File: src/rtl/iomem_arbiter.sv
// Round-robin arbiter sharing audio_engine's iomem slave port between the CPU (m0)
// and the DMA/loader (m1), one transaction per grant, with a slave-ready timeout.
module iomem_arbiter #(
    parameter int          TIMEOUT  = 64,
    parameter logic [31:0] ERR_DATA = 32'hDEADBEEF
) (
    input  logic        ck,
    input  logic        rst,
    input  logic        m0_valid,
    output logic        m0_ready,
    input  logic [3:0]  m0_wstrb,
    input  logic [31:0] m0_addr,
    input  logic [31:0] m0_wdata,
    output logic [31:0] m0_rdata,
    input  logic        m1_valid,
    output logic        m1_ready,
    input  logic [3:0]  m1_wstrb,
    input  logic [31:0] m1_addr,
    input  logic [31:0] m1_wdata,
    output logic [31:0] m1_rdata,
    output logic        s_valid,
    input  logic        s_ready,
    output logic [3:0]  s_wstrb,
    output logic [31:0] s_addr,
    output logic [31:0] s_wdata,
    input  logic [31:0] s_rdata,
    output logic [1:0]  owner,
    output logic [7:0]  err_count
);
    localparam int TW = (TIMEOUT > 1) ? $clog2(TIMEOUT) : 1;

    // State encoding doubles as the owner output.
    typedef enum logic [1:0] {IDLE = 2'b00, BUSY0 = 2'b01, BUSY1 = 2'b10} state_t;

    state_t        state, state_next;
    logic          last, last_next;      // 1: m1 was served last
    logic [TW-1:0] timer, timer_next;
    logic [7:0]    err_next;

    logic          cur_valid;
    logic [3:0]    cur_wstrb;
    logic [31:0]   cur_addr, cur_wdata;
    logic          valid_c, done;
    logic [31:0]   rdata_c;
    logic          at_limit;

    always_ff @(posedge ck) begin
        if (!rst) begin
            state     <= IDLE;
            last      <= 1'b1;
            timer     <= '0;
            err_count <= '0;
        end else begin
            state     <= state_next;
            last      <= last_next;
            timer     <= timer_next;
            err_count <= err_next;
        end
    end

    always_comb begin
        cur_valid = (state == BUSY1) ? m1_valid : m0_valid;
        cur_wstrb = (state == BUSY1) ? m1_wstrb : m0_wstrb;
        cur_addr  = (state == BUSY1) ? m1_addr  : m0_addr;
        cur_wdata = (state == BUSY1) ? m1_wdata : m0_wdata;
        at_limit  = (timer == TW'(TIMEOUT - 1));
    end

    always_comb begin
        state_next = state;
        last_next  = last;
        timer_next = timer;
        err_next   = err_count;
        valid_c    = 1'b0;
        done       = 1'b0;
        rdata_c    = '0;
        s_wstrb    = '0;
        s_addr     = '0;
        s_wdata    = '0;
        case (state)
            IDLE: begin
                if (m0_valid && (!m1_valid || last))
                    state_next = BUSY0;
                else if (m1_valid)
                    state_next = BUSY1;
            end
            BUSY0, BUSY1: begin
                s_wstrb = cur_wstrb;
                s_addr  = cur_addr;
                s_wdata = cur_wdata;
                rdata_c = s_rdata;
                // Abort, completion and timeout all release the port and rotate priority.
                if (!cur_valid || s_ready || at_limit) begin
                    state_next = IDLE;
                    last_next  = (state == BUSY1);
                    timer_next = '0;
                end else begin
                    timer_next = timer + TW'(1);
                end
                if (cur_valid) begin
                    if (s_ready) begin
                        valid_c = 1'b1;
                        done    = 1'b1;
                    end else if (at_limit) begin
                        done    = 1'b1;
                        rdata_c = ERR_DATA;
                        if (err_count != 8'hFF)
                            err_next = err_count + 8'd1;
                    end else begin
                        valid_c = 1'b1;
                    end
                end
            end
            default: state_next = IDLE;
        endcase
    end

    // Handshake outputs are held low while reset is asserted.
    assign s_valid  = rst & valid_c;
    assign m0_ready = rst & done & (state == BUSY0);
    assign m1_ready = rst & done & (state == BUSY1);
    assign m0_rdata = (state == BUSY0) ? rdata_c : 32'h0;
    assign m1_rdata = (state == BUSY1) ? rdata_c : 32'h0;
    assign owner    = state;
endmodule
File: config.mk
export PLATFORM = ihp-sg13g2
export DESIGN_NAME = iomem_arbiter
export DESIGN_NICKNAME = d
export VERILOG_FILES = /design/src/rtl/iomem_arbiter.sv
export SDC_FILE = /design/constraint.sdc
export NUM_CORES = 1
export LEC_CHECK = 0
export BUFFER_PORTS_ARGS = -buffer_cell sg13g2_buf_4
export CORE_MARGIN = 17
export CORE_UTILIZATION = 39
export CTS_BUF_LIST = sg13g2_buf_16
export DETAILED_ROUTE_END_ITERATION = 10
export GPL_TIMING_DRIVEN = 0
export PLACE_DENSITY_LB_ADDON = 0.15
export SYNTH_ARGS = -nofsm -noshare
export SYNTH_HDL_FRONTEND = slang
export SYNTH_SLANG_ARGS = --single-unit
File: constraint.sdc
create_clock -name ck -period 2.5 [get_ports ck]
set_input_delay 0.25 -clock ck [delete_from_list [all_inputs] [get_ports ck]]
set_output_delay 0.25 -clock ck [all_outputs]
set_load 0.05 [all_outputs]
==> metrics, run 1 <==
CTS tree built; # setup viols final 0; clk root buf buf_16; Setup CP Type reg -> out; Rel. slew slack 90.00%; crit-path cells buf_8 > buf_1 > nor2b_1 > buf_2 > mux2_2 > nand2_1 > buf_4 > buf_1 > buf_2 > buf_1 > a21oi_1 > buf_4; Post-Syn Instances 379; DR vias 4601; max-fanout violation count 0; CP bufs+invs 8; Most used DFF post-synth dfrbpq_1; number of port buffers about 320; share of cells above drive strength 1 44.62%; final std cells w/o fill approximately 750; synthesized area about 4100 um^2; critical path's top delay family buffers and inverters; Least-Margin Pin Slew roughly 0.25 ns; row count 26; HPWL Detailed between 20 and 25 mm; final hold slack 0.3026 ns; Slowest-stage cell, CP mux2_2; Remaining DRCs 0; Placed Area 9032 um^2; RSZ-0062 raised after global routing no; status complete, no violations; multi-input logic area roughly 2400 um^2; Taps Inserted 0; Worst-Skew Late Latency 0.13 ns; Die X 136.2 um; 1st-pass router iterations 5; Max-cap violations 0; TNS Setup 0 ns; Core ar. between 10000 and 15000 um^2; first-pass GRT wire length ~37 mm; vias in the first global route around 4200; sequential-to-total area share from yosys stat just over 20%; fin crit share just over 90%; PostCTS Resize Cnt 0; Pleak 179.6 nW; CTS Buf Count 5; HP Class reg -> reg; Slowest Stage Delay on Critical Path approximately 0.22 ns; fin. max-slew vios 0; post-synthesis register bit count 17; Setup crit end kind primary output; crit start category register; CP Max Fanout 8; largest net degree at the start of global routing 9; Initial Utilization about 40%; antenna viol nets, final 0; hold buffers post-CTS 0; Worst Path Required 2.25 ns; IO Pins roughly 320; RePlAce Congestion around 0.65; Num Clock Sinks 17; dominant cells by area after synthesis dfrbpq_1 20%, a22oi_1 19%, inv_1 13%; Max VDD drop ~5400 uV; PD cells roughly 170 nW/um^2; clock buffer depth 2; total power 1.535 mW; Achievable Freq 429.1 MHz; Reg clk slew, reported paths roughly 0.020 ns; Tmin final ~2.3 ns; gr usage total around a fifth; post-layout net count about 930; Final Hold Viols 0; Yosys top cell by area dfrbpq_1; WL/cell 35.69 um; ANT cells 0; initial antenna violation count 0; post-DR vias/cell roughly 6.1; Synth top area share 20.45%; Post-Place Cells roughly 750; die area about 19000 um^2; Routed WL between 20 and 30 mm; total grt overflow 0; Design Area, Final ~9300 um^2; Yosys warning total 1; Crit path top cell by count buf_1; post-CTS setup buffers 0; post-synthesis cell type count 34; H-tree depth 2; DRT iter0 DRCs just under 600; FF+latch area 832.8 um^2; area grow syn2layout 127.6%; data arrival time of the critical path 2.08 ns; Die Y between 100 and 150 um; Setup Skew between 0.0015 and 0.002 ns; syn avg cell area 10.75 um^2; fill count about 260
==> layout by cell type (no fill, tap or decap), drive strengths merged <==
master,instances
nand2b,7
nor4,3
nor2,13
nand3b,2
or2,1
nand3,4
nor3,6
and4,4
dlygate4sd2,1
nand4,5
dfrbpq,17
a221oi,1
buf,387
nand2,8
or4,2
inv,99
a21oi,55
and3,3
xor2,4
and2,25
xnor2,1
nor2b,5
or3,1
mux2,8
o21ai,4
tiehi,17
a22oi,70
==> synthesized netlist by cell type, types with 2 or more instances <==
cell	count
dfrbpq_1	17
mux2_1	7
o21ai_1	4
buf_2	3
a22oi_1	70
and3_1	3
a21oi_1	53
xor2_1	4
nor2_1	13
nor4_1	3
and4_1	4
and2_1	25
buf_1	24
nand3_1	4
nor2b_1	5
nor3_1	6
inv_1	95
a21oi_2	2
nand2_1	7
or4_1	2
nand3b_1	2
nand2b_1	7
buf_8	4
nand4_1	5
==> routing by layer <==
metal	GRT usage, %	wire length, um
Metal4	3.590	3236
Metal2	49.06	11920
Metal3	27.11	11730
Metal5	0	0
==> cell type report <==
type                    instances  share of cell area, %
plain buffers                  33                  3.502
clock buffers                   5                  2.445
clock inverters                 3                 0.1761
inverters                      96                  5.653
multi-input cells             232                  25.72
flip-flops and latches         17                  8.979
tie cells                      17                  1.330
repair buffers                350                  52.19
==> final timing paths <==
path | start | to | slack (ns) | depth (start not counted)
worst max-delay path | owner[1]$_SDFFE_PN0P_ | m1_rdata[5] | 0.17 | 12
worst min-delay path | timer[5]$_SDFFE_PN0P_ | timer[5]$_SDFFE_PN0P_ | 0.30 | 2
worst max register to register | owner[1]$_SDFFE_PN0P_ | err_count[1]$_SDFFE_PN0P_ | 0.82 | 9
worst min register to register | timer[5]$_SDFFE_PN0P_ | timer[5]$_SDFFE_PN0P_ | 0.30 | 2
==> report_power, final <==
group          internal, mW  switching (mW)
Clock                 0.294           0.102
Combinational         0.322           0.437
Sequential            0.375         0.00429
Total                 0.991           0.543
==> worst register-to-register path, stage delays in order, from the launching register on <==
cell	delay [ns]
dfrbpq_1	0.20
buf_8	0.09
buf_1	0.17
nor2b_1	0.15
buf_2	0.15
mux2_2	0.15
buf_8	0.07
buf_1	0.20
nand4_1	0.20
mux2_1	0.17
==> kinds of logic after synthesis <==
kind of cell	after synthesis	share of synthesized area, %
other cells	1	0.1782
mux	8	3.609
xor+xnor	5	1.782
flops	17	20.45
compound gates	130	32.41
buf+inv	129	20.85
simple gates	89	20.72
==> flip-flops by register name, indices dropped and copies added, names as in the netlist <==
signal,count
timer,6
err_count,8
owner,2
last,1
==> metrics by stage <==
stage	setup WS (ns)	util [%]
floorplan	0.8273	-
global placement	0.9889	87.92
detailed placement	0.4238	90.31
CTS	0.2095	92.74
global route	0.05495	92.74
finish	0.1695	92.74
No activity file was read; power rests on OpenSTA's default activity.
==> run 2, diff against run 1 <==
CORE_ASPECT_RATIO = 0.8   (was unset)
==> metrics, run 2 (synthesis results as in run 1) <==
RePlAce Congestion 0.7189 (+11%); number of port buffers 317 (unchanged); WL/cell 39.52 um (+11%); data arrival time of the critical path 2.12 ns (+0.04 ns); Placed Area 9032 um^2 (unchanged); CTS tree built; post-layout net count 925 (unchanged); post-CTS setup buffers 0 (unchanged); max-fanout violation count 0 (unchanged); final std cells w/o fill 753 (unchanged); Post-Place Cells 745 (unchanged); Achievable Freq 421.1 MHz (-1.9%); Remaining DRCs 0 (unchanged); CP Max Fanout 8 (unchanged); Setup crit end kind primary output; antenna viol nets, final 0 (unchanged); hold buffers post-CTS 0 (unchanged); Pleak 177.2 nW (-1.3%); Num Clock Sinks 17 (unchanged); Core ar. 9890 um^2 (-1.1%); Reg clk slew, reported paths 0.02 ns (about the same); die area 18600 um^2 (+0.23%); status complete, no violations; share of cells above drive strength 1 44.75% (+0.13 points); Max VDD drop 3439 uV (-37%); fin crit share 95.00% (+1.8 points); ANT cells 0 (unchanged); PD cells 168.3 nW/um^2 (+1.7%); HPWL Detailed 24.53 mm (+6.1%); DR vias 4917 (+6.9%); # setup viols final 0 (unchanged); Initial Utilization 41.20% (+0.46 points); IO Pins 318 (unchanged); max FFs per register 8 (unchanged); Die Y 125.4 um (-7.9%); HP Class reg -> reg; row count 23 (-12%); 1st-pass router iterations 4 (-1); clock buffer depth 2 (unchanged); Setup CP Type reg -> out; DRT iter0 DRCs 537 (-7.3%); Worst Path Required 2.25 ns (about the same); final core occ 93.80% (+1.1 points); Die X 148.3 um (+8.9%); crit start category register; clk root buf buf_16; RSZ-0062 raised after global routing no; final hold slack 0.3164 ns (+0.01381 ns); Worst-Skew Late Latency 0.13 ns (about the same); Taps Inserted 0 (unchanged); largest register by flop count err_count; Setup Skew 0.003885 ns (+0.001985 ns); total grt overflow 0 (unchanged); post-DR vias/cell 6.530 (+6.9%); H-tree depth 2 (unchanged); fin. max-slew vios 0 (unchanged); Place WS 0.3625 ns (-0.06135 ns); first-pass GRT wire length 41.16 mm (+11%); total power 1.561 mW (+1.7%); area grow syn2layout 127.6% (about the same); Tmin final 2.375 ns (+0.04451 ns); largest net degree at the start of global routing 9 (unchanged); CTS Buf Count 5 (unchanged); TNS Setup 0 ns (unchanged); commonest non-fill, non-tap cells in the layout 318 x buf_4, 98 x inv_1, 70 x a22oi_1, 56 x buf_1, 53 x a21oi_1; gr usage total 21.10% (+1.9 points); commonest non-fill, non-tap cell in the layout buf_4; Routed WL 29.76 mm (+11%); Max-cap violations 0 (unchanged); Final Hold Viols 0 (unchanged); Least-Margin Pin Slew 0.2956 ns (+0.04475 ns); Rel. slew slack 88.21% (-1.8 points); Setup WS post-layout 0.1250 ns (-0.04450 ns); vias in the first global route 4515 (+7.4%); Design Area, Final 9277 um^2 (about the same); initial antenna violation count 0 (unchanged)
run 2: cell count changes in the layout (fill, tap and decap cells not counted):
cell	before	now
buf_1	57	56
buf_2	3	4
run 2: area by class of cell:
class,instances,area [um^2]
Inverter,96,524.4
Tie cell,17,123.4
Clock inverter,3,16.33
Multi-Input combinational cell,232,2386
Buffer,33,324.8
Fill cell,221,613.3
Sequential cell,17,832.8
Clock buffer,5,226.8
Timing Repair Buffer,350,4843
run 2: final timing paths:
path / slack [ns] / cells past startpoint / to / start
setup / recovery: 0.13 / 12 / m1_rdata[7] / owner[1]$_SDFFE_PN0P_
setup reg to reg: 0.76 / 9 / err_count[1]$_SDFFE_PN0P_ / owner[1]$_SDFFE_PN0P_
hold reg to reg: 0.32 / 2 / timer[5]$_SDFFE_PN0P_ / timer[5]$_SDFFE_PN0P_
hold / removal: 0.32 / 2 / timer[5]$_SDFFE_PN0P_ / timer[5]$_SDFFE_PN0P_
run 2: routing by layer:
metal | global-route usage [%] | vias to the layer above | wire, um
Metal1 | - | 2018 | -
Metal2 | 51.38 | 2298 | 12510
Metal3 | 28.66 | 568 | 11840
Metal4 | 6.885 | 33 | 5028
Metal5 | 0.8314 | - | 381
run 2: worst max-delay path, cell delays in order, from the launching register on:
cell and delay (ns):
dfrbpq_1 0.21, buf_8 0.09, buf_1 0.17, nor2b_1 0.15
buf_2 0.17, mux2_2 0.22, nand2_1 0.09, buf_4 0.13
buf_1 0.17, buf_2 0.14, buf_1 0.18, a21oi_1 0.14
buf_4 0.14
run 2: where the power goes:
group | switching, mW | total, mW | internal (mW)
combinational | 0.457 | 0.779 | 0.322
clock | 0.109 | 0.404 | 0.294
sequential | 0.00395 | 0.379 | 0.375
run 2: timing repair:
item	in CTS	in global routing
resized for setup	0	1
hold endpoints to repair	0	0
endpoints found under the setup margin	0	1
==> run 3, diff against run 2 <==
RECOVER_POWER = 100   (was unset)
==> metrics, run 3 (synthesis results as in run 1) <==
HPWL Detailed 24.53 mm (unchanged); final hold slack 0.3197 ns (+0.003292 ns); crit start category register; Crit path top cell by count buf_1; RSZ-0062 raised after global routing no; largest net degree at the start of global routing 9 (unchanged); crit-path cells buf_8 > buf_1 > nor2b_1 > buf_2 > mux2_2 > nand2_1 > buf_1 > buf_1 > buf_2 > buf_1 > a21oi_1 > buf_2; RePlAce Congestion 0.7189 (unchanged); # setup viols final 0 (unchanged); post-layout net count 925 (unchanged); number of port buffers 317 (unchanged); Setup crit end kind primary output; TNS Setup 0 ns (unchanged); CP Max Fanout 8 (unchanged); die area 18600 um^2 (unchanged); row count 23 (unchanged); Least-Margin Pin Slew 0.3201 ns (+0.02456 ns); Taps Inserted 0 (unchanged); clk root buf buf_16; Max VDD drop 3969 uV (+15%); Setup CP Type reg -> out; Core ar. 9890 um^2 (unchanged); clock buffer depth 2 (unchanged); Post-Place Cells 745 (unchanged); cell internal pwr 0.9102 mW (-8.2%); Slowest-stage cell, CP mux2_2; gr usage total 21.10% (unchanged); Metal4 wire length 5.055 mm (+0.54%); fin. max-slew vios 0 (unchanged); post-DR vias/cell 6.552 (+0.35%); share of cells above drive strength 1 28.95% (-16 points); final std cells w/o fill 753 (unchanged); P_sw 0.5641 mW (-1.0%); Worst Path Required 2.25 ns (about the same); CTS Buf Count 5 (unchanged); hold buffers post-CTS 0 (unchanged); sw frac 38.26% (+1.8 points); area grow syn2layout 103.5%; Routed WL 29.79 mm (about the same); total grt overflow 0 (unchanged); antenna viol nets, final 0 (unchanged); fin crit share 94.78% (-0.22 points); ANT cells 0 (unchanged); routed wl Metal3 11.94 mm (+0.88%); HP Class reg -> reg; total power 1.474 mW (-5.6%); Slowest Stage Delay on Critical Path 0.21 ns (about the same); DRT iter0 DRCs 623 (+16%); max-fanout violation count 0 (unchanged); Max-cap violations 0 (unchanged); Rel. slew slack 87.23% (-0.98 points); WL/cell 39.56 um (about the same); Achievable Freq 422.0 MHz (+0.23%); Die X 148.3 um (unchanged); Seq pwr share 25.7% (+1.4 points); status complete, no violations; largest register by flop count err_count; initial antenna violation count 0 (unchanged); max FFs per register 8 (unchanged); H-tree depth 2 (unchanged); Die Y 125.4 um (unchanged); commonest non-fill, non-tap cell in the layout buf_4; Tmin final 2.370 ns (-0.005411 ns); clock share of power 27.4% (+1.5 points); Num Clock Sinks 17 (unchanged); PD cells 177.8 nW/um^2 (+5.6%); Setup Skew 0.004235 ns (+0.0003502 ns); CTS tree built; Initial Utilization 41.20% (unchanged); DRT Metal2 WL 12.40 mm (-0.88%); Remaining DRCs 0 (unchanged); Final Hold Viols 0 (unchanged); Pleak 190.7 nW (+7.6%); vias in the first global route 4515 (unchanged); IO Pins 318 (unchanged); first-pass GRT wire length 41.16 mm (unchanged); Reg clk slew, reported paths 0.02 ns (about the same); data arrival time of the critical path 2.12 ns (about the same); Gate power share 46.9% (-3.0 points); commonest non-fill, non-tap cells in the layout 181 x buf_4, 173 x buf_1, 98 x inv_1, 70 x a22oi_1, 55 x a21oi_1; Worst-Skew Late Latency 0.14 ns (about the same); 1st-pass router iterations 5 (+1); DR vias 4934 (+0.35%)
==> run 3: worst paths after layout <==
check                               to  cells after the start                  start  slack [ns]
max                       m1_rdata[10]                     12  owner[1]$_SDFFE_PN0P_        0.13
min              timer[5]$_SDFFE_PN0P_                      2  timer[5]$_SDFFE_PN0P_        0.32
max reg2reg  err_count[1]$_SDFFE_PN0P_                      9  owner[1]$_SDFFE_PN0P_        0.75
min reg2reg      timer[5]$_SDFFE_PN0P_                      2  timer[5]$_SDFFE_PN0P_        0.32
==> run 3: layout make-up <==
class / count / area (um^2)
multi-input cells: 232 / 2375
plain buffers: 33 / 301.2
clock inverters: 3 / 16.33
inverters: 96 / 524.4
tie cells: 17 / 123.4
clock buffers: 5 / 226.8
fillers: 377 / 1597
repair buffers: 350 / 3894
flip-flops and latches: 17 / 832.8
==> run 3: per-layer routing <==
layer	up-vias	part of all wire [%]	track usage, %
Metal1	2014	-	-
Metal3	589	40	28.66
Metal4	32	17	6.885
Metal5	-	1.3	0.8314
Metal2	2299	42	51.38
==> run 3: stage by stage <==
| stage | area, um^2 | worst slack, ns | util, % |
|---|---|---|---|
| floorplan | 4191 | 0.8273 | - |
| global placement | 8793 | 1.002 | 88.90 |
| detailed placement | 9032 | 0.3625 | 91.32 |
| CTS | 9275 | 0.1057 | 93.78 |
| global route | 8294 | 0.02332 | 83.86 |
| finish | 8294 | 0.1304 | 83.86 |
==> run 3: critical path, delay by kind of cell (launching register included) <==
family	cells	cell delay [ns]
DFF	1	0.20
muxes	1	0.21
AOI/OAI and AO/OA	1	0.12
and+or+nand+nor	2	0.23
buffers and inverters	8	1.23
==> run 3: power groups by stage <==
stage	logic [mW]	clock network [mW]	registers, mW
CTS	0.767	0.403	0.379
global route	0.716	0.415	0.379
detailed placement	0.752	0	0.381
global placement	0.709	0	0.381
finish	0.691	0.405	0.379
floorplan	0.359	0	0.384
==> run 3: timing repair <==
| action | 4_1_cts | 5_1_grt |
|---|---|---|
| gates resized for setup | 0 | 1 |
| setup endpoints to repair | 0 | 1 |
| setup buffers | 0 | 0 |
